<file path="config.mk">
export PLATFORM = ihp-sg13g2
export DESIGN_NAME = mac_accum
export DESIGN_NICKNAME = d
export VERILOG_FILES = /design/src/rtl/mac_pkg.sv /design/src/rtl/mac_add4.sv /design/src/rtl/mac_accum.sv
export SDC_FILE = /design/constraint.sdc
export NUM_CORES = 1
export LEC_CHECK = 0
export BUFFER_PORTS_ARGS = -buffer_cell sg13g2_buf_2
export CAP_MARGIN = 30
export CORE_ASPECT_RATIO = 0.9
export CORE_UTILIZATION = 54
export DETAILED_ROUTE_END_ITERATION = 10
export GPL_ROUTABILITY_DRIVEN = 0
export GPL_TIMING_DRIVEN = 0
export PLACE_DENSITY = 0.78
export REMOVE_ABC_BUFFERS = 1
export SLEW_MARGIN = 30
export SYNTH_ARGS = -nofsm -noshare
export SYNTH_HDL_FRONTEND = slang
export SYNTH_SLANG_ARGS = --single-unit
</file>
<file path="constraint.sdc">
create_clock -name clk -period 3.4 [get_ports clk]
set_input_delay 0.68 -clock clk [delete_from_list [all_inputs] [get_ports clk]]
set_output_delay 0.68 -clock clk [all_outputs]
set_load 0.02 [all_outputs]
</file>
<file path="src/rtl/mac_pkg.sv">
// Shared definitions for the MAC accumulator slice: default widths and the
// job-sequencing FSM state encoding.
package mac_pkg;

    localparam int MAC_DATA_W = 16;
    localparam int MAC_ACC_W  = 24;
    localparam int MAC_LEN_W  = 8;

    typedef enum logic [1:0] {
        IDLE  = 2'd0,
        ACC   = 2'd1,
        DRAIN = 2'd2,
        DONE  = 2'd3
    } mac_state_e;

endpackage

</file>
<file path="src/rtl/mac_add4.sv">
// Stage 1 of the accumulate pipeline: registered, sign-extended sum of the four
// signed product lanes, carrying the beat's valid and last-of-job flags along.
module mac_add4 import mac_pkg::*; #(
    parameter int DATA_W = MAC_DATA_W
) (
    input  logic                     clk,
    input  logic                     rst_n,
    input  logic                     in_valid,
    input  logic                     in_last,
    input  logic signed [DATA_W-1:0] lane_0,
    input  logic signed [DATA_W-1:0] lane_1,
    input  logic signed [DATA_W-1:0] lane_2,
    input  logic signed [DATA_W-1:0] lane_3,
    output logic                     out_valid,
    output logic                     out_last,
    output logic signed [DATA_W+1:0] sum4
);

    localparam int SUM_W = DATA_W + 2;

    logic                    valid_q, valid_d;
    logic                    last_q, last_d;
    logic signed [SUM_W-1:0] sum_q, sum_d;

    // Two guard bits are enough for four lanes; the sum only updates on a real beat.
    always_comb begin
        valid_d = in_valid;
        last_d  = in_valid && in_last;
        sum_d   = sum_q;
        if (in_valid) begin
            sum_d = {{2{lane_0[DATA_W-1]}}, lane_0}
                  + {{2{lane_1[DATA_W-1]}}, lane_1}
                  + {{2{lane_2[DATA_W-1]}}, lane_2}
                  + {{2{lane_3[DATA_W-1]}}, lane_3};
        end
    end

    always_ff @(posedge clk or negedge rst_n) begin
        if (!rst_n) begin
            valid_q <= 1'b0;
            last_q  <= 1'b0;
            sum_q   <= '0;
        end else begin
            valid_q <= valid_d;
            last_q  <= last_d;
            sum_q   <= sum_d;
        end
    end

    assign out_valid = valid_q;
    assign out_last  = last_q;
    assign sum4      = sum_q;

endmodule

</file>
<file path="src/rtl/mac_accum.sv">
// Multiply-accumulate job engine: accepts acc_len four-lane product beats,
// accumulates them through a two-stage pipeline and presents a saturated result.
module mac_accum import mac_pkg::*; #(
    parameter int DATA_W = MAC_DATA_W,
    parameter int ACC_W  = MAC_ACC_W,
    parameter int LEN_W  = MAC_LEN_W
) (
    input  logic                     clk,
    input  logic                     rst_n,
    input  logic                     start,
    input  logic [LEN_W-1:0]         acc_len,
    input  logic signed [DATA_W-1:0] product_0,
    input  logic signed [DATA_W-1:0] product_1,
    input  logic signed [DATA_W-1:0] product_2,
    input  logic signed [DATA_W-1:0] product_3,
    input  logic                     prod_valid,
    output logic                     prod_ready,
    output logic [DATA_W-1:0]        ofm,
    output logic                     ofm_valid,
    input  logic                     ofm_ready,
    output logic                     sat,
    output logic                     busy
);

    localparam logic signed [ACC_W-1:0] OFM_MAX =
        {{(ACC_W-DATA_W+1){1'b0}}, {(DATA_W-1){1'b1}}};
    localparam logic signed [ACC_W-1:0] OFM_MIN = ~OFM_MAX;
    localparam logic [DATA_W-1:0] OFM_MAX_D = {1'b0, {(DATA_W-1){1'b1}}};
    localparam logic [DATA_W-1:0] OFM_MIN_D = {1'b1, {(DATA_W-1){1'b0}}};

    mac_state_e state_q, state_d;

    logic [LEN_W-1:0]         len_q, len_d;
    logic [LEN_W-1:0]         beat_cnt_q, beat_cnt_d;
    logic signed [ACC_W-1:0]  acc_q, acc_d;
    logic                     acc_last_q, acc_last_d;
    logic [DATA_W-1:0]        ofm_q, ofm_d;
    logic                     sat_q, sat_d;

    logic                     job_start;
    logic                     beat_accept;
    logic                     beat_is_last;
    logic                     s1_valid;
    logic                     s1_last;
    logic signed [DATA_W+1:0] s1_sum;
    logic signed [ACC_W-1:0]  s1_ext;
    logic                     clip_hi;
    logic                     clip_lo;
    logic [DATA_W-1:0]        clip_val;

    assign job_start    = (state_q == IDLE) && start && (acc_len != '0);
    assign beat_accept  = prod_valid && prod_ready;
    assign beat_is_last = (beat_cnt_q + LEN_W'(1)) == len_q;

    mac_add4 #(
        .DATA_W (DATA_W)
    ) u_add4 (
        .clk       (clk),
        .rst_n     (rst_n),
        .in_valid  (beat_accept),
        .in_last   (beat_is_last),
        .lane_0    (product_0),
        .lane_1    (product_1),
        .lane_2    (product_2),
        .lane_3    (product_3),
        .out_valid (s1_valid),
        .out_last  (s1_last),
        .sum4      (s1_sum)
    );

    assign s1_ext   = ACC_W'(s1_sum);
    assign clip_hi  = acc_q > OFM_MAX;
    assign clip_lo  = acc_q < OFM_MIN;
    assign clip_val = clip_hi ? OFM_MAX_D :
                      clip_lo ? OFM_MIN_D : acc_q[DATA_W-1:0];

    always_ff @(posedge clk or negedge rst_n) begin
        if (!rst_n) begin
            state_q <= IDLE;
        end else begin
            state_q <= state_d;
        end
    end

    // DRAIN waits for the last beat to clear stage 2, so the result sees every beat.
    always_comb begin
        state_d = state_q;
        unique case (state_q)
            IDLE:    if (job_start) state_d = ACC;
            ACC:     if (beat_accept && beat_is_last) state_d = DRAIN;
            DRAIN:   if (acc_last_q) state_d = DONE;
            DONE:    if (ofm_ready) state_d = IDLE;
            default: state_d = IDLE;
        endcase
    end

    always_comb begin
        prod_ready = (state_q == ACC) && (beat_cnt_q < len_q);
        busy       = (state_q != IDLE);
        ofm_valid  = (state_q == DONE);
    end

    always_comb begin
        len_d      = len_q;
        beat_cnt_d = beat_cnt_q;
        acc_d      = acc_q;
        acc_last_d = acc_last_q;
        ofm_d      = ofm_q;
        sat_d      = sat_q;
        if (job_start) begin
            len_d      = acc_len;
            beat_cnt_d = '0;
            acc_d      = '0;
            acc_last_d = 1'b0;
        end
        if (beat_accept) begin
            beat_cnt_d = beat_cnt_q + LEN_W'(1);
        end
        if (s1_valid) begin
            acc_d = acc_q + s1_ext;
            if (s1_last) begin
                acc_last_d = 1'b1;
            end
        end
        // Result is captured once on entry to DONE and then held for the handshake.
        if ((state_q == DRAIN) && acc_last_q) begin
            ofm_d = clip_val;
            sat_d = clip_hi || clip_lo;
        end
    end

    always_ff @(posedge clk or negedge rst_n) begin
        if (!rst_n) begin
            len_q      <= '0;
            beat_cnt_q <= '0;
            acc_q      <= '0;
            acc_last_q <= 1'b0;
            ofm_q      <= '0;
            sat_q      <= 1'b0;
        end else begin
            len_q      <= len_d;
            beat_cnt_q <= beat_cnt_d;
            acc_q      <= acc_d;
            acc_last_q <= acc_last_d;
            ofm_q      <= ofm_d;
            sat_q      <= sat_d;
        end
    end

    assign ofm = ofm_q;
    assign sat = sat_q;

endmodule

</file>
==> results.md, run 1 <==
- Share of cells above drive strength 1: 13.4%
- Starting Density: 56.0%
- Synth top area cells: dfrbpq_1 31%, xnor2_1 8.5%, o21ai_1 8.0%
- Peak supply drop: 4.61 mV
- CTS clk-pin slew, worst paths: 30 ps
- Leak pwr: 0.574 uW
- Hold Path End: ofm[2]$_DFFE_PN0P_
- # rows: 37
- TritonCTS Buffers: 17
- DIE AREA: 0.0351 mm^2
- DR pass1 iterations: 4
- Total negative slack: -617 ps
- Post-synth top area share: 31.3%
- Sw power: 1640 uW
- Max-fanout violation count: 1
- Clock latency on the worst-skew pair: 290 ps
- GRT Overall Usage: 8.92%
- Synth unique cells: 35
- Crit end category: flop
- Crit share post-route: 106%
- Largest net degree at the start of global routing: 17
- Worst Tran Pin Value: 332 ps
- Worst hold path depth: 2
- RSZ-0062 raised after global routing: yes
- Num ports: 97
- Switching share of power: 32.7%
- Ant. Diodes: 0
- Area of the mapped netlist: 0.0125 mm^2
- Final Routed Wirelength: 24900 um
- Max-cap viol count: 0
- Failing checks: fanout limit, setup timing
- Seq cells post-synth: 80
- Fillers: 1137
- Vias: 6833
- Die X: 195 um
- Grt total ovfl: 0
- Initial antenna violation count: 0
- Number of buffers added on ports: 96
- H-Tree Depth: 4
- Most frequent cells in the layout: 113 x buf_1, 110 x o21ai_1, 103 x nand2_1, 103 x buf_2, 85 x nor2_1
- DR vias/cell: 6.13
- Worst r2r src: acc_q[1]$_DFFE_PN0P_
- Sequential share of power: 40.6%
- Register area share after synthesis: 31.3%
- Mapped Cells: 951
- Post-place setup slack: -983 ps
- 1st-iter DRT viols: 488
- Crit path largest cell delay: 240 ps
- CP Max Fanout: 7
- Number of global-route vias before repair: 6630
- Tmin final: 3610 ps
- FF-to-FF setup slack: 350 ps
- Hold Path Class: reg2reg
- Clock network power share: 19.8%
- Hold Vio Cnt, Final: 0
- Hold-fix buffers, CTS: 0
- TritonCTS clock tree: built
- Most common cell after layout, fill and taps aside: buf_1
- Worst path most repeated cell: buf_1
- Clk buf depth: 2
- CP arrival: 3770 ps
- Worst rel slew slack: 86.8%
- Worst reg2reg path depth: 19
- Routed Antenna Nets: 0
- CP max stage cell: and4_1
- Final Worst Setup Slack: -208 ps
- Post-route DRC: 0
- DR WL/cell: 22.3 um
- Pwr dens: 342 mW/mm^2
- Largest area contributor in the netlist: dfrbpq_1
- CP Class: in2reg
- CP startpoint kind: primary input
- Status: complete, but fails checks
- Area growth syn-to-layout: 17.2%
- Syn_area_per_cell: 13.2 um^2
- Critical path required time: 3560 ps
- R2r endpoint: acc_q[21]$_DFFE_PN0P_
- Final #Nets: 1194
- Tapcells: 0
- Die extent in y: 179 um
- Synth warn: 1
- Detail Placement HPWL: 18200 um
- Final setup viols: 5
- Comb power frac: 39.7%
- Achievable Freq: 277 MHz
- First-pass GRT wire length: 38100 um
- CTS sink cnt: 80
- Clock skew: 6.94 ps
- Pwr Total: 5010 uW
- WHS: 285 ps
- Int Power: 3370 uW
- Fin. max-slew vios: 0
- Core box area: 0.0224 mm^2
- Worst hold start: ofm[2]$_DFFE_PN0P_
- Root buf cell: buf_8
## power groups by stage
stage          Clock [uW]  Sequential [uW]  Combinational (uW)
3_3_place_gp            0             2060                1670
6_report              993             2030                1990
5_1_grt              1040             2070                2220
4_1_cts              1000             2030                1890
2_1_floorplan           0             2000                1350
3_5_place_dp            0             2040                1820
## cell usage after synthesis (all sizes together)
| cell type | number |
|---|---|
| a21o | 51 |
| a21oi | 50 |
| a221oi | 14 |
| a22oi | 18 |
| and2 | 34 |
| and3 | 9 |
| and4 | 3 |
| buf | 75 |
| dfrbpq | 80 |
| inv | 33 |
| mux2 | 19 |
| nand2 | 104 |
| nand2b | 18 |
| nand3 | 30 |
| nand3b | 2 |
| nand4 | 9 |
| nor2 | 89 |
| nor2b | 12 |
| nor3 | 40 |
| nor4 | 14 |
| o21ai | 110 |
| or2 | 22 |
| or3 | 4 |
| or4 | 2 |
| xnor2 | 73 |
| xor2 | 36 |
## stage by stage
step | area [um^2] | utilization (%) | std cells
2_1_floorplan | 11900 | - | 876
3_3_place_gp | 12800 | 57.1 | 972
3_5_place_dp | 13100 | 58.7 | 1020
4_1_cts | 14100 | 63.2 | 1062
5_1_grt | 14700 | 65.6 | 1115
6_report | 14700 | 65.6 | 1115
## final cells by class
type                    instances  area, um^2  area share, %
clock buffers                  17         749           5.11
flip-flops and latches         80        3920           26.7
repair buffers                222        1930           13.2
inverters                      33         180           1.23
multi-input cells             763        7880           53.8
## how the worst max path moves through the flow
| stage | slack, ps | from | to |
|---|---|---|---|
| 2_1_floorplan | -210 | product_1[0] | u_add4.sum4[15]$_DFFE_PN0P_ |
| 3_3_place_gp | -850 | product_1[0] | u_add4.sum4[15]$_DFFE_PN0P_ |
| 3_5_place_dp | -980 | product_1[0] | u_add4.sum4[15]$_DFFE_PN0P_ |
| 4_1_cts | 2 | product_0[0] | u_add4.sum4[15]$_DFFE_PN0P_ |
| 5_1_grt | -470 | product_1[0] | u_add4.sum4[2]$_DFFE_PN0P_ |
| 6_report | -210 | product_1[0] | u_add4.sum4[2]$_DFFE_PN0P_ |
## kinds of logic (layout without fill, tap and decap cells)
family,Yosys count,after routing,synth area share (%)
compound gates,243,243,20.1
xor+xnor,109,109,12.6
buf+inv,108,272,6.31
flops,80,80,31.3
mux,19,19,2.78
simple gates,392,392,26.9
## metal layers
layer	up-vias	wire length, um	part of all wire [%]	GRT usage (%)
Metal5	-	47	0.19	0
Metal4	3	946	3.8	0.157
Metal3	176	11000	44	14.7
Metal2	3028	12900	52	21.7
Metal1	3626	-	-	-
## what timing repair did
item / 4_1_cts / 5_1_grt
gates cloned: 0 / 0
pin swaps: 18 / 34
endpoints found under the setup margin: 8 / 11
resized for setup: 11 / 19
setup buffers: 25 / 54
## worst max-delay path, delay by kind of cell
family	cells	cell delay [ps]
and+or+nand+nor	2	300
buffers and inverters	34	2320
xor gates and xnor gates	1	100
AOI/OAI and AO/OA	4	370
## sequential cells by signal, indices dropped and copies added, names as in the netlist
name	cells
u_add4.out_last	1
ofm	16
acc_last_q	1
u_add4.out_valid	1
len_q	8
acc_q	24
sat	1
beat_cnt_q	8
state_q	2
u_add4.sum4	18
(Power assumes the default switching activity.)
==> run 2: changes to the inputs <==
clock period = 3.03 ns   (was 3.4 ns; I/O delays follow)
==> results.md, run 2 (synthesis gave the netlist of run 1 again) <==
- CP arrival: 3660 ps
- Worst Tran Pin Value: 329 ps
- Die X: 195 um
- Clock skew: 5.59 ps
- Switching share of power: 32.8%
- Post-place setup slack: -1280 ps
- TritonCTS Buffers: 17
- Fillers: 1130
- Worst rel slew slack: 86.9%
- H-Tree Depth: 4
- Area of the multi-input gates: 0.00794 mm^2
- First-pass GRT wire length: 38800 um
- CP Class: in2reg
- Final Routed Wirelength: 25300 um
- Routed wl Metal3: 11200 um
- Clock network power share: 19.6%
- Root buf cell: buf_8
- Crit end category: flop
- Core box area: 0.0224 mm^2
- Hold Path Class: reg2reg
- Stages on worst setup path: 40
- Final setup viols: 8
- Leak pwr: 0.566 uW
- Fin. max-slew vios: 0
- Max-fanout violation count: 1
- Ant. Diodes: 0
- Crit path largest cell delay: 220 ps
- Tmin final: 3490 ps
- DIE AREA: 0.0351 mm^2
- Cell count after placement: 1020
- Hold-fix buffers, CTS: 0
- Critical path's top delay family: buffers and inverters
- TritonCTS clock tree: built
- Final Worst Setup Slack: -460 ps
- Worst hold path depth: 2
- Sequential share of power: 40.1%
- Share of cells above drive strength 1: 14.5%
- Crit share post-route: 115%
- CP startpoint kind: primary input
- Reg with most FFs: acc_q
- Initial antenna violation count: 0
- Tapcells: 0
- CTS clk-pin slew, worst paths: 30 ps
- Final #Nets: 1201
- Starting Density: 56.0%
- 1st-iter DRT viols: 404
- DR vias/cell: 6.17
- Metal4 WL: 1140 um
- Number of global-route vias before repair: 6670
- Worst reg2reg path depth: 20
- Int Power: 3810 uW
- Detail Placement HPWL: 18200 um
- Worst Path Buf+Inv: 33
- Reg area: 0.00392 mm^2
- Achievable Freq: 287 MHz
- Grt total ovfl: 0
- CP max stage cell: and4_1
- WHS: 285 ps
- Hold Vio Cnt, Final: 0
- RSZ-0062 raised after global routing: yes
- Clock latency on the worst-skew pair: 290 ps
- Post-route DRC: 0
- Num ports: 97
- Critical path required time: 3200 ps
- Peak supply drop: 7.92 mV
- GRT Overall Usage: 9.11%
- Clk buf depth: 2
- Largest net degree at the start of global routing: 17
- Routed Antenna Nets: 0
- # rows: 37
- Max-cap viol count: 0
- Area growth syn-to-layout: 18.5%
- DR pass1 iterations: 5
- Die extent in y: 179 um
- Vias: 6919
- Comb power frac: 40.2%
- Worst path most repeated cell: buf_1
- Largest register FFs: 24
- Sw power: 1860 uW
- Pwr dens: 383 mW/mm^2
- Number of buffers added on ports: 96
- DR WL/cell: 22.5 um
- Most frequent cells in the layout: 113 x buf_1, 110 x o21ai_1, 110 x buf_2
- Status: complete, but fails checks
- CP Max Fanout: 8
- Most common cell after layout, fill and taps aside: buf_1
- Pwr Total: 5680 uW
- Non-filler cells, final: 1122
- Failing checks: fanout limit, setup timing
- Wire length on Metal2: 12900 um
- CTS sink cnt: 80
run 2: cell types whose count changed in the layout (fill, tap and decap cells not counted), sizes merged:
| cell | previous run | this run |
|---|---|---|
| buf | 239 | 246 |
run 2: area by class of cell:
type                            count  area share (%)
Clock buffer                       17            5.06
Inverter                           33            1.21
Multi-Input combinational cell    763            53.5
Sequential cell                    80            26.4
Timing Repair Buffer              229            13.7
run 2: worst reg2reg max path, delay by kind of cell (launching register included):
family                 cells  stage delay [ps]
AOI/OAI and AO/OA         11             1440
buffers and inverters      1              120
DFF                        1              210
and+or+nand+nor            8             1000
run 2: worst paths after layout:
path | from | endpoint | slack [ps]
max | product_2[0] | u_add4.sum4[2]$_DFFE_PN0P_ | -460
min | ofm[2]$_DFFE_PN0P_ | ofm[2]$_DFFE_PN0P_ | 280
max reg2reg | acc_q[1]$_DFFE_PN0P_ | acc_q[21]$_DFFE_PN0P_ | 130
min reg2reg | ofm[2]$_DFFE_PN0P_ | ofm[2]$_DFFE_PN0P_ | 280
max in group asynchronous | rst_n | acc_q[14]$_DFFE_PN0P_ | 1830
min in group asynchronous | rst_n | u_add4.sum4[5]$_DFFE_PN0P_ | 660
run 2: timing repair:
| item | 4_1_cts | 5_1_grt |
|---|---|---|
| pin swaps | 31 | 35 |
| endpoints found under the setup margin | 13 | 19 |
| setup buffers | 37 | 50 |
| resized for setup | 21 | 19 |
run 2: power by group through the flow:
stage	clock, uW	sequential, uW	combinational [uW]
3_5_place_dp	0	2280	2050
4_1_cts	1120	2270	2150
6_report	1110	2280	2280
5_1_grt	1170	2320	2540
2_1_floorplan	0	2250	1510
3_3_place_gp	0	2310	1870
run 2: routing by layer:
| layer | GRT usage [%] | share of wire (%) |
|---|---|---|
| Metal2 | 22.5 | 51 |
| Metal3 | 14.8 | 44 |
| Metal4 | 0.157 | 4.5 |
| Metal5 | 0 | 0.23 |
run 2: stage by stage:
stage                     utilization (%)  instance area (um^2)  TNS (ps)
after floorplan                         -                 11900     -1890
after global placement               57.1                 12800     -8180
after detailed placement             58.7                 13100     -8700
after CTS                            64.1                 14300      -981
after global routing                 66.3                 14800     -4590
final                                66.3                 14800     -1960
